==> config.mk <==
export PLATFORM = asap7
export DESIGN_NAME = rv32i_mem_align
export DESIGN_NICKNAME = d
export VERILOG_FILES = /design/src/rtl/rv32i_pkg.sv /design/src/rtl/rv32i_mem_align.sv
export SDC_FILE = /design/constraint.sdc
export NUM_CORES = 1
export LEC_CHECK = 0
export ABC_AREA = 1
export BUFFER_PORTS_ARGS = -buffer_cell BUFx2_ASAP7_75t_R
export CORE_MARGIN = 2.5
export CORE_UTILIZATION = 48
export CORNER = BC
export DETAILED_ROUTE_END_ITERATION = 8
export PLACE_DENSITY_LB_ADDON = 0.25
export SYNTH_ARGS = -nofsm -noshare
export SYNTH_HDL_FRONTEND = slang
export SYNTH_SLANG_ARGS = --single-unit
==> constraint.sdc <==
# times in ps, capacitances in fF
create_clock -name vclk -period 570
set_input_delay 114 -clock vclk [all_inputs]
set_output_delay 114 -clock vclk [all_outputs]
set_load 1 [all_outputs]
==> src/rtl/rv32i_pkg.sv <==
// Shared RV32I opcode/func3 constants and the MEM-stage FSM state type.
// Optional build macro MEM_TIMEOUT_EN enables the dmem timeout abort in rv32i_memtop.
package rv32i_pkg;

    localparam logic [6:0] OP_LOAD  = 7'b0000011;
    localparam logic [6:0] OP_STORE = 7'b0100011;

    localparam logic [2:0] F3_B  = 3'b000;
    localparam logic [2:0] F3_H  = 3'b001;
    localparam logic [2:0] F3_W  = 3'b010;
    localparam logic [2:0] F3_BU = 3'b100;
    localparam logic [2:0] F3_HU = 3'b101;

    typedef enum logic {
        ST_IDLE   = 1'b0,
        ST_ACCESS = 1'b1
    } mem_state_t;

endpackage

==> src/rtl/rv32i_mem_align.sv <==
// Byte-lane steering for stores and lane extraction/extension for loads.
// Purely combinational so a future fetch path can reuse it.
module rv32i_mem_align
    import rv32i_pkg::*;
(
    input  logic [2:0]  func3,
    input  logic [1:0]  offset,
    input  logic [31:0] store_data,
    input  logic [31:0] load_word,
    output logic [3:0]  be,
    output logic [31:0] wdata,
    output logic [31:0] load_data
);

    logic [31:0] shifted;

    always_comb begin
        shifted = load_word >> {offset, 3'b000};

        case (func3[1:0])
            2'b00: begin
                be    = 4'b0001 << offset;
                wdata = {4{store_data[7:0]}};
            end
            2'b01: begin
                be    = 4'b0011 << offset;
                wdata = {2{store_data[15:0]}};
            end
            default: begin
                be    = 4'b1111;
                wdata = store_data;
            end
        endcase

        case (func3)
            F3_B:    load_data = {{24{shifted[7]}}, shifted[7:0]};
            F3_BU:   load_data = {24'h0, shifted[7:0]};
            F3_H:    load_data = {{16{shifted[15]}}, shifted[15:0]};
            F3_HU:   load_data = {16'h0, shifted[15:0]};
            default: load_data = shifted;
        endcase
    end

endmodule

==> impl_table.tex, run 1 <==
\begin{tabular}{lr}
\hline
Metric & Value \\
\hline
\multicolumn{2}{l}{\textbf{GRT}} \\
Total routing resource utilization after global routing & 7.01\% \\
First-pass GRT wire length & 1.27 mm \\
Total gr overflow & 0 \\
Maximum number of pins on one net before global-route repair & 33 \\
Vias in the first global route & 2342 \\
M3 GRT Util & 13.0\% \\
Routing usage on M2 & 11.8\% \\
M4 routing resource usage after global routing & 4.11\% \\
GRT Max-Usage Layer & M3 \\
\multicolumn{2}{l}{\textbf{Drt}} \\
Number of antenna-violating nets in the routed design & 0 \\
Routed Wire Length & 885 um \\
Via count & 2544 \\
Via density per instance & 6.49 \\
DRC violations left & 0 \\
First-iteration detailed-routing DRC count & 73 \\
Routed WL per cell & 2.26 um \\
Number of search-and-repair iterations in the first detailed-routing pass & 2 \\
\multicolumn{2}{l}{\textbf{Critical path}} \\
Sort of element at the end of the critical path & primary output \\
Largest delay share family, worst path & compound AO/OA/AOI/OAI gates \\
Largest fanout of any net on the critical path & 32 \\
Startpoint type of the worst setup path & input port \\
Required time of the worst setup path & 456 ps \\
Cell chain of the critical path & BUFx2 > BUFx3 > NAND2x1 > AOI21x1 > OAI21x1 > OAI21x1 > BUFx2 \\
Longest individual stage delay on the worst path & 110 ps \\
Arrival time at the worst endpoint & 364 ps \\
Buf/Inv on CP & 3 \\
Cell with the biggest individual delay on the critical path & OAI21x1\_ASAP7\_75t\_R \\
Crit Path Class & input port to primary output \\
\multicolumn{2}{l}{\textbf{Finish}} \\
Fraction of final layout cells with drive strength greater than 1 & 62.2\% \\
Area taken by flip-flops and latches & 0 um2 \\
Area Growth Syn to Fin & 39.6\% \\
Fillers & 282 \\
Number of nets at the end of the flow & 415 \\
Clock buffer instance count of the final layout & 0 \\
Share of the core filled with cells & 72.3\% \\
Design Area, Final & 32.1 um2 \\
Multi-input combinational cell area & 19.6 um2 \\
Seq Cell Count & 0 \\
Antenna diode count & 0 \\
\multicolumn{2}{l}{\textbf{Die}} \\
Initial Utilization & 51.8\% \\
Die Y & 11.9 um \\
I/O pin cnt & 137 \\
Die W & 11.9 um \\
Area of the placeable core & 44.4 um2 \\
Std-Cell Rows & 24 \\
Die Footprint & 142 um2 \\
\multicolumn{2}{l}{\textbf{Clock network}} \\
Quantity of hold-fixing buffers added after cts & 0 \\
Count of instances resized after the clock tree is built & 0 \\
Total setup buffers inserted after CTS & 0 \\
\multicolumn{2}{l}{\textbf{Power and ir drop}} \\
Peak supply drop & 0.000353 V \\
Fraction of power spent switching nets & 45.3\% \\
Cell internal power dissipation & 0.0445 mW \\
Leakage & 19.6 nW \\
Register share of total power & 0\% \\
Switching pwr & 0.0370 mW \\
Gate power share & 100.0\% \\
Pwr per Cell Area & 2540 mW/mm2 \\
Clk network pwr share & 0\% \\
\multicolumn{2}{l}{\textbf{Logic synthesis}} \\
Nets in the synthesized netlist & 301 \\
Count of different cell masters after synthesis & 21 \\
Count of mapped cells out of synthesis & 232 \\
Syn Area/Cell & 0.0992 um2 \\
Synthesized cell area & 23.0 um2 \\
Yosys warnings & 1 \\
Register area share after synthesis & 0\% \\
\multicolumn{2}{l}{\textbf{STA}} \\
Final min period & 478 ps \\
Final Cycle Share & 83.9\% \\
Max transition margin & 19.8\% \\
Transition time at the pin with the least slew margin & 257 ps \\
Count of endpoints failing setup in the final report & 0 \\
Unrepaired setup endpoints after global routing & false \\
Number of hold-slack violations in the final timing report & 0 \\
Setup TNS & 0 ps \\
Total count of max-transition violations in the final report & 0 \\
Maximum frequency from static timing analysis & 2090 MHz \\
\multicolumn{2}{l}{\textbf{Placement}} \\
Detailed placer's ending HPWL & 766 um \\
Total cell area at the placement stage & 32.1 um2 \\
Placer Congestion & 0.582 \\
Number of buffers added on ports & 137 \\
\multicolumn{2}{l}{\textbf{Hold path}} \\
Worst min-delay path class & input port to primary output \\
\multicolumn{2}{l}{\textbf{Outcome}} \\
Result of the run & completed \\
\multicolumn{2}{l}{\textbf{Job}} \\
Max-capacitance violation count & 0 \\
\hline
\end{tabular}
==> cell usage after synthesis <==
master,count,area [um2]
AND2x2_ASAP7_75t_R,46,4.02
NAND3x2_ASAP7_75t_R,3,0.875
BUFx2_ASAP7_75t_R,22,1.60
AND3x4_ASAP7_75t_R,1,0.204
OA21x2_ASAP7_75t_R,21,2.14
INVx1_ASAP7_75t_R,18,0.787
NAND3x1_ASAP7_75t_R,14,2.25
AO221x1_ASAP7_75t_R,8,1.17
INVx2_ASAP7_75t_R,1,0.0583
OAI21x1_ASAP7_75t_R,25,2.92
AND3x1_ASAP7_75t_R,1,0.0875
OA211x2_ASAP7_75t_R,1,0.117
NOR2x1_ASAP7_75t_R,14,1.22
AOI21x1_ASAP7_75t_R,4,0.467
NAND2x1_ASAP7_75t_R,13,1.14
AOI22x1_ASAP7_75t_R,1,0.146
INVx4_ASAP7_75t_R,1,0.0875
AO21x1_ASAP7_75t_R,32,2.80
BUFx12f_ASAP7_75t_R,1,0.262
BUFx6f_ASAP7_75t_R,4,0.583
BUFx3_ASAP7_75t_R,1,0.0875
==> final timing paths <==
path / startpoint / slack [ps] / cells past startpoint / end
worst min-delay path: store_data[7] / 254 / 2 / wdata[7]
worst max-delay path: offset[0] / 92 / 7 / load_data[14]
==> metal layers <==
metal,part of all wire [%],vias up,wire length [um]
M7,0,-,0
M6,0,0,0
M5,17,0,151
M4,14,96,123
M3,41,215,363
M2,28,1234,246
M1,-,999,-
==> logic make-up after synthesis <==
kind of cell | share of synthesized area, %
compound gates | 42.4
simple gates | 42.6
buf+inv | 15.1
==> power by group through the flow <==
stage                     clock network [mW]  logic (mW)  registers [mW]
final                                      0      0.0815               0
after global routing                       0      0.0858               0
after CTS                                  0      0.0825               0
after detailed placement                   0      0.0824               0
after global placement                     0      0.0819               0
after floorplan                            0      0.0502               0
==> cell type report <==
| class | count | area share, % |
|---|---|---|
| inverter | 20 | 2.90 |
| timing repair buffer | 140 | 31.9 |
| multi-input combinational | 184 | 60.8 |
| tap | 48 | 4.36 |
==> cells in the final DEF, fill, tap and decap left out <==
| cell | count |
|---|---|
| BUFx2_ASAP7_75t_R | 137 |
| AND2x2_ASAP7_75t_R | 46 |
| AO21x1_ASAP7_75t_R | 32 |
| OAI21x1_ASAP7_75t_R | 25 |
| OA21x2_ASAP7_75t_R | 21 |
| INVx1_ASAP7_75t_R | 18 |
| NOR2x1_ASAP7_75t_R | 14 |
| NAND3x1_ASAP7_75t_R | 14 |
| NAND2x1_ASAP7_75t_R | 13 |
| AO221x1_ASAP7_75t_R | 8 |
| AOI21x1_ASAP7_75t_R | 4 |
| NAND3x2_ASAP7_75t_R | 3 |
| BUFx3_ASAP7_75t_R | 3 |
| INVx4_ASAP7_75t_R | 1 |
| INVx2_ASAP7_75t_R | 1 |
| AND3x4_ASAP7_75t_R | 1 |
| AND3x1_ASAP7_75t_R | 1 |
| OA211x2_ASAP7_75t_R | 1 |
| AOI22x1_ASAP7_75t_R | 1 |
==> metrics by stage <==
step	std cells	hold slack [ps]	power, mW	setup WS, ps
after global routing	392	255	0.0858	78.9
final	392	254	0.0815	92.0
after global placement	392	254	0.0819	92.9
after CTS	392	254	0.0825	91.8
after floorplan	232	239	0.0502	222
after detailed placement	392	254	0.0824	91.7
No activity file was read; power rests on OpenSTA's default activity.
==> inputs of run 2 (changes only) <==
- CORE_UTILIZATION: 48 -> 44
- clock period: 570 -> 450 ps (I/O delays scaled with it)
==> run 2 against run 1 <==
  * Global-route usage shrank 0.33 points
  * Critical path depth is the same
  * Cell area grew 1.2%
  * Worst setup slack lost 12 ps
  * Hold slack lost 48 ps
  * Combinational power grew 25%
  * Sequential cell count is the same
  * Die area grew 5.2%
  * Sequential share of layout area is the same
  * Total power grew 25%
  * Largest cell class unchanged
==> impl_table.tex, run 2 (same netlist as run 1, synthesis figures left out) <==
\begin{tabular}{lr}
\hline
Metric & Value \\
\hline
\multicolumn{2}{l}{\textbf{Drt}} \\
Via count & 2519 \\
Number of antenna-violating nets in the routed design & 0 \\
First-iteration detailed-routing DRC count & 67 \\
Number of search-and-repair iterations in the first detailed-routing pass & 2 \\
Routed Wire Length & 880 um \\
Routed WL per cell & 2.21 um \\
Via density per instance & 6.31 \\
DRC violations left & 0 \\
\multicolumn{2}{l}{\textbf{Hold path}} \\
Launch point of the worst hold path & store\_data[7] \\
Worst min-delay path class & input port to primary output \\
\multicolumn{2}{l}{\textbf{Die}} \\
I/O pin cnt & 137 \\
Die Y & 12.2 um \\
Die Footprint & 150 um2 \\
Area of the placeable core & 50.4 um2 \\
Die W & 12.2 um \\
Std-Cell Rows & 26 \\
Initial Utilization & 45.7\% \\
\multicolumn{2}{l}{\textbf{GRT}} \\
First-pass GRT wire length & 1.31 mm \\
Maximum number of pins on one net before global-route repair & 33 \\
Vias in the first global route & 2454 \\
Total routing resource utilization after global routing & 6.68\% \\
Total gr overflow & 0 \\
\multicolumn{2}{l}{\textbf{Placement}} \\
Number of buffers added on ports & 137 \\
Placer Congestion & 0.574 \\
Detailed placer's ending HPWL & 759 um \\
\multicolumn{2}{l}{\textbf{STA}} \\
Final min period & 370 ps \\
Number of hold-slack violations in the final timing report & 0 \\
Unrepaired setup endpoints after global routing & false \\
Total count of max-transition violations in the final report & 0 \\
Setup TNS & 0 ps \\
Max transition margin & 63.4\% \\
Final Cycle Share & 82.3\% \\
Maximum frequency from static timing analysis & 2700 MHz \\
Count of endpoints failing setup in the final report & 0 \\
Transition time at the pin with the least slew margin & 117 ps \\
\multicolumn{2}{l}{\textbf{Critical path}} \\
Library cell appearing most often on the critical path & BUFx2\_ASAP7\_75t\_R \\
Largest fanout of any net on the critical path & 21 \\
Cell with the biggest individual delay on the critical path & INVx1\_ASAP7\_75t\_R \\
Buf/Inv on CP & 4 \\
Sort of element at the end of the critical path & primary output \\
Setup crit start & func3[1] \\
Required time of the worst setup path & 360 ps \\
Cell chain of the critical path & BUFx2 > INVx1 > AND3x1 > OAI21x1 > BUFx3 > NAND3x1 > BUFx2 \\
Largest delay share family, worst path & buffers and inverters \\
Longest individual stage delay on the worst path & 42 ps \\
Startpoint type of the worst setup path & input port \\
Arrival time at the worst endpoint & 280 ps \\
Crit Path Class & input port to primary output \\
\multicolumn{2}{l}{\textbf{Finish}} \\
Fraction of final layout cells with drive strength greater than 1 & 62.5\% \\
Fillers & 327 \\
Area Growth Syn to Fin & 41.2\% \\
Area taken by flip-flops and latches & 0 um2 \\
Seq Cell Count & 0 \\
Number of nets at the end of the flow & 418 \\
Multi-input combinational cell area & 19.6 um2 \\
Top library cells by usage in the layout, fill and taps aside & BUFx2\_ASAP7\_75t\_R, AND2x2\_ASAP7\_75t\_R, AO21x1\_ASAP7\_75t\_R \\
Antenna diode count & 0 \\
Most common library cell in the layout ignoring fill and taps & BUFx2\_ASAP7\_75t\_R \\
Clock buffer instance count of the final layout & 0 \\
\multicolumn{2}{l}{\textbf{Power and ir drop}} \\
Peak supply drop & 0.000442 V \\
Switching pwr & 0.0468 mW \\
Cell internal power dissipation & 0.0550 mW \\
Register share of total power & 0\% \\
Clk network pwr share & 0\% \\
Pwr per Cell Area & 3130 mW/mm2 \\
Fraction of power spent switching nets & 46.0\% \\
Leakage & 19.9 nW \\
Final total power & 0.102 mW \\
Gate power share & 100.0\% \\
\multicolumn{2}{l}{\textbf{Clock network}} \\
Count of instances resized after the clock tree is built & 0 \\
Quantity of hold-fixing buffers added after cts & 0 \\
Total setup buffers inserted after CTS & 0 \\
\multicolumn{2}{l}{\textbf{Job}} \\
Max-capacitance violation count & 0 \\
\multicolumn{2}{l}{\textbf{Outcome}} \\
Result of the run & completed \\
\hline
\end{tabular}
run 2: layout make-up:
type                       count  area share (%)
inverter                      20            2.87
multi-input combinational    184            60.1
tap                           52            4.66
timing repair buffer         143            32.3
run 2: routing by layer:
metal | wire [um] | part of all wire (%) | GRT usage (%)
M2 | 250 | 28 | 11.1
M3 | 367 | 42 | 12.5
M4 | 117 | 13 | 3.96
M5 | 144 | 16 | 5.38
M6 | 0 | 0 | 0
M7 | 0 | 0 | 0
run 2: metrics by stage:
stage | area, um2 | instances | hold slack, ps | worst slack (ps) | utilization (%)
4_1_cts | 32.5 | 399 | 206 | 80.6 | 64.5
5_1_grt | 32.5 | 399 | 207 | 68.4 | 64.5
2_1_floorplan | 23.0 | 232 | 191 | 150 | -
6_report | 32.5 | 399 | 206 | 79.8 | 64.5
3_5_place_dp | 32.5 | 399 | 206 | 80.3 | 64.5
3_3_place_gp | 32.5 | 399 | 206 | 83.9 | 64.5
run 2: path summary, 6_finish.rpt:
check                       end  slack, ps  cells after the start
setup / recovery  load_data[29]         80                      7
hold / removal         wdata[7]        206                      2
run 2: power groups by stage:
stage / Clock, mW / Sequential [mW] / Combinational, mW
finish: 0 / 0 / 0.102
global route: 0 / 0 / 0.107
CTS: 0 / 0 / 0.103
detailed placement: 0 / 0 / 0.103
global placement: 0 / 0 / 0.103
floorplan: 0 / 0 / 0.0636
==> inputs of run 3 (changes only) <==
- clock period: 450 -> 385 ps (I/O delays scaled with it)
==> run 3 against run 2 <==
  * Routed wire length up 0.11%
  * First-iteration DRC count down 6.0%
  * Cell count up 0.25%
  * Via count up 1.2%
  * Worst setup slack worse by 20 ps
  * Die area unchanged
  * Hold slack worse by 26 ps
==> impl_table.tex, run 3 (same netlist as run 1, synthesis figures left out) <==
\begin{tabular}{lr}
\hline
Metric & Value \\
\hline
\multicolumn{2}{l}{\textbf{Outcome}} \\
Result of the run & completed \\
\multicolumn{2}{l}{\textbf{Critical path}} \\
Cell with the biggest individual delay on the critical path & BUFx3\_ASAP7\_75t\_R \\
Crit Path Class & input port to primary output \\
Cell chain of the critical path & BUFx2 > BUFx3 > NAND2x1 > AOI21x1 > OAI21x1 > BUFx6f > OAI21x1 > BUFx2 \\
Longest individual stage delay on the worst path & 34 ps \\
Largest fanout of any net on the critical path & 31 \\
Required time of the worst setup path & 308 ps \\
Largest delay share family, worst path & buffers and inverters \\
Startpoint type of the worst setup path & input port \\
Arrival time at the worst endpoint & 249 ps \\
Buf/Inv on CP & 4 \\
Sort of element at the end of the critical path & primary output \\
\multicolumn{2}{l}{\textbf{Power and ir drop}} \\
Leakage & 20.3 nW \\
Cell internal power dissipation & 0.0645 mW \\
Pwr per Cell Area & 3650 mW/mm2 \\
Clk network pwr share & 0\% \\
Register share of total power & 0\% \\
Gate power share & 100.0\% \\
Fraction of power spent switching nets & 46.0\% \\
Final total power & 0.120 mW \\
Peak supply drop & 0.000450 V \\
Switching pwr & 0.0550 mW \\
\multicolumn{2}{l}{\textbf{STA}} \\
Unrepaired setup endpoints after global routing & false \\
Setup TNS & 0 ps \\
Number of hold-slack violations in the final timing report & 0 \\
Max transition margin & 63.6\% \\
Count of endpoints failing setup in the final report & 0 \\
Final min period & 326 ps \\
Maximum frequency from static timing analysis & 3070 MHz \\
Total count of max-transition violations in the final report & 0 \\
Final Cycle Share & 84.6\% \\
Transition time at the pin with the least slew margin & 117 ps \\
\multicolumn{2}{l}{\textbf{Finish}} \\
Top library cells by usage in the layout, fill and taps aside & BUFx2\_ASAP7\_75t\_R, AND2x2\_ASAP7\_75t\_R, AO21x1\_ASAP7\_75t\_R \\
Area taken by flip-flops and latches & 0 um2 \\
Area Growth Syn to Fin & 42.1\% \\
Antenna diode count & 0 \\
Share of the core filled with cells & 64.9\% \\
Clock buffer instance count of the final layout & 0 \\
Most common library cell in the layout ignoring fill and taps & BUFx2\_ASAP7\_75t\_R \\
Multi-input combinational cell area & 19.6 um2 \\
Seq Cell Count & 0 \\
Number of nets at the end of the flow & 419 \\
Fraction of final layout cells with drive strength greater than 1 & 62.6\% \\
Fillers & 317 \\
\multicolumn{2}{l}{\textbf{Die}} \\
Std-Cell Rows & 26 \\
Initial Utilization & 45.7\% \\
Die W & 12.2 um \\
Die Y & 12.2 um \\
I/O pin cnt & 137 \\
Die Footprint & 150 um2 \\
Area of the placeable core & 50.4 um2 \\
\multicolumn{2}{l}{\textbf{Drt}} \\
First-iteration detailed-routing DRC count & 63 \\
Routed Wire Length & 881 um \\
DRC violations left & 0 \\
Number of antenna-violating nets in the routed design & 0 \\
Via density per instance & 6.38 \\
Routed WL per cell & 2.20 um \\
Via count & 2550 \\
Number of search-and-repair iterations in the first detailed-routing pass & 3 \\
\multicolumn{2}{l}{\textbf{Placement}} \\
Detailed placer's ending HPWL & 771 um \\
Number of buffers added on ports & 137 \\
Placer Congestion & 0.581 \\
\multicolumn{2}{l}{\textbf{Clock network}} \\
Total setup buffers inserted after CTS & 0 \\
Count of instances resized after the clock tree is built & 0 \\
Quantity of hold-fixing buffers added after cts & 0 \\
\multicolumn{2}{l}{\textbf{GRT}} \\
Total gr overflow & 0 \\
First-pass GRT wire length & 1.28 mm \\
Vias in the first global route & 2455 \\
Total routing resource utilization after global routing & 6.60\% \\
Maximum number of pins on one net before global-route repair & 32 \\
\multicolumn{2}{l}{\textbf{Hold path}} \\
Worst min-delay path class & input port to primary output \\
\multicolumn{2}{l}{\textbf{Job}} \\
Max-capacitance violation count & 0 \\
\hline
\end{tabular}
==> run 3: metrics by stage <==
| stage | worst slack (ps) | std cells | cell area [um2] | hold WS (ps) |
|---|---|---|---|---|
| floorplan | 111 | 232 | 23.0 | 165 |
| global route | 52.3 | 400 | 32.7 | 181 |
| CTS | 61.3 | 400 | 32.7 | 180 |
| global placement | 63.4 | 400 | 32.7 | 180 |
| detailed placement | 62.0 | 400 | 32.7 | 180 |
| finish | 59.3 | 400 | 32.7 | 180 |
==> run 3: layout make-up <==
| type | count | share of cell area, % |
|---|---|---|
| Multi-Input combinational cell | 184 | 59.8 |
| Timing Repair Buffer | 144 | 32.8 |
| Tap cell | 52 | 4.63 |
| Inverter | 20 | 2.85 |
==> run 3: path summary, 6_finish.rpt <==
kind	slack, ps	startpoint	depth (start not counted)	endpoint
max	59	offset[0]	8	load_data[9]
min	180	store_data[7]	2	wdata[7]
==> run 3: layer usage <==
metal / routed length [um] / GRT usage [%]
M2: 258 / 10.8
M3: 368 / 12.6
M4: 112 / 3.89
M5: 142 / 5.30
M6: 0 / 0
M7: 0 / 0
==> run 3: power by group through the flow <==
stage	Sequential [mW]	Clock (mW)	Combinational [mW]
floorplan	0	0	0.0744
CTS	0	0	0.121
global route	0	0	0.126
global placement	0	0	0.120
finish	0	0	0.120
detailed placement	0	0	0.121
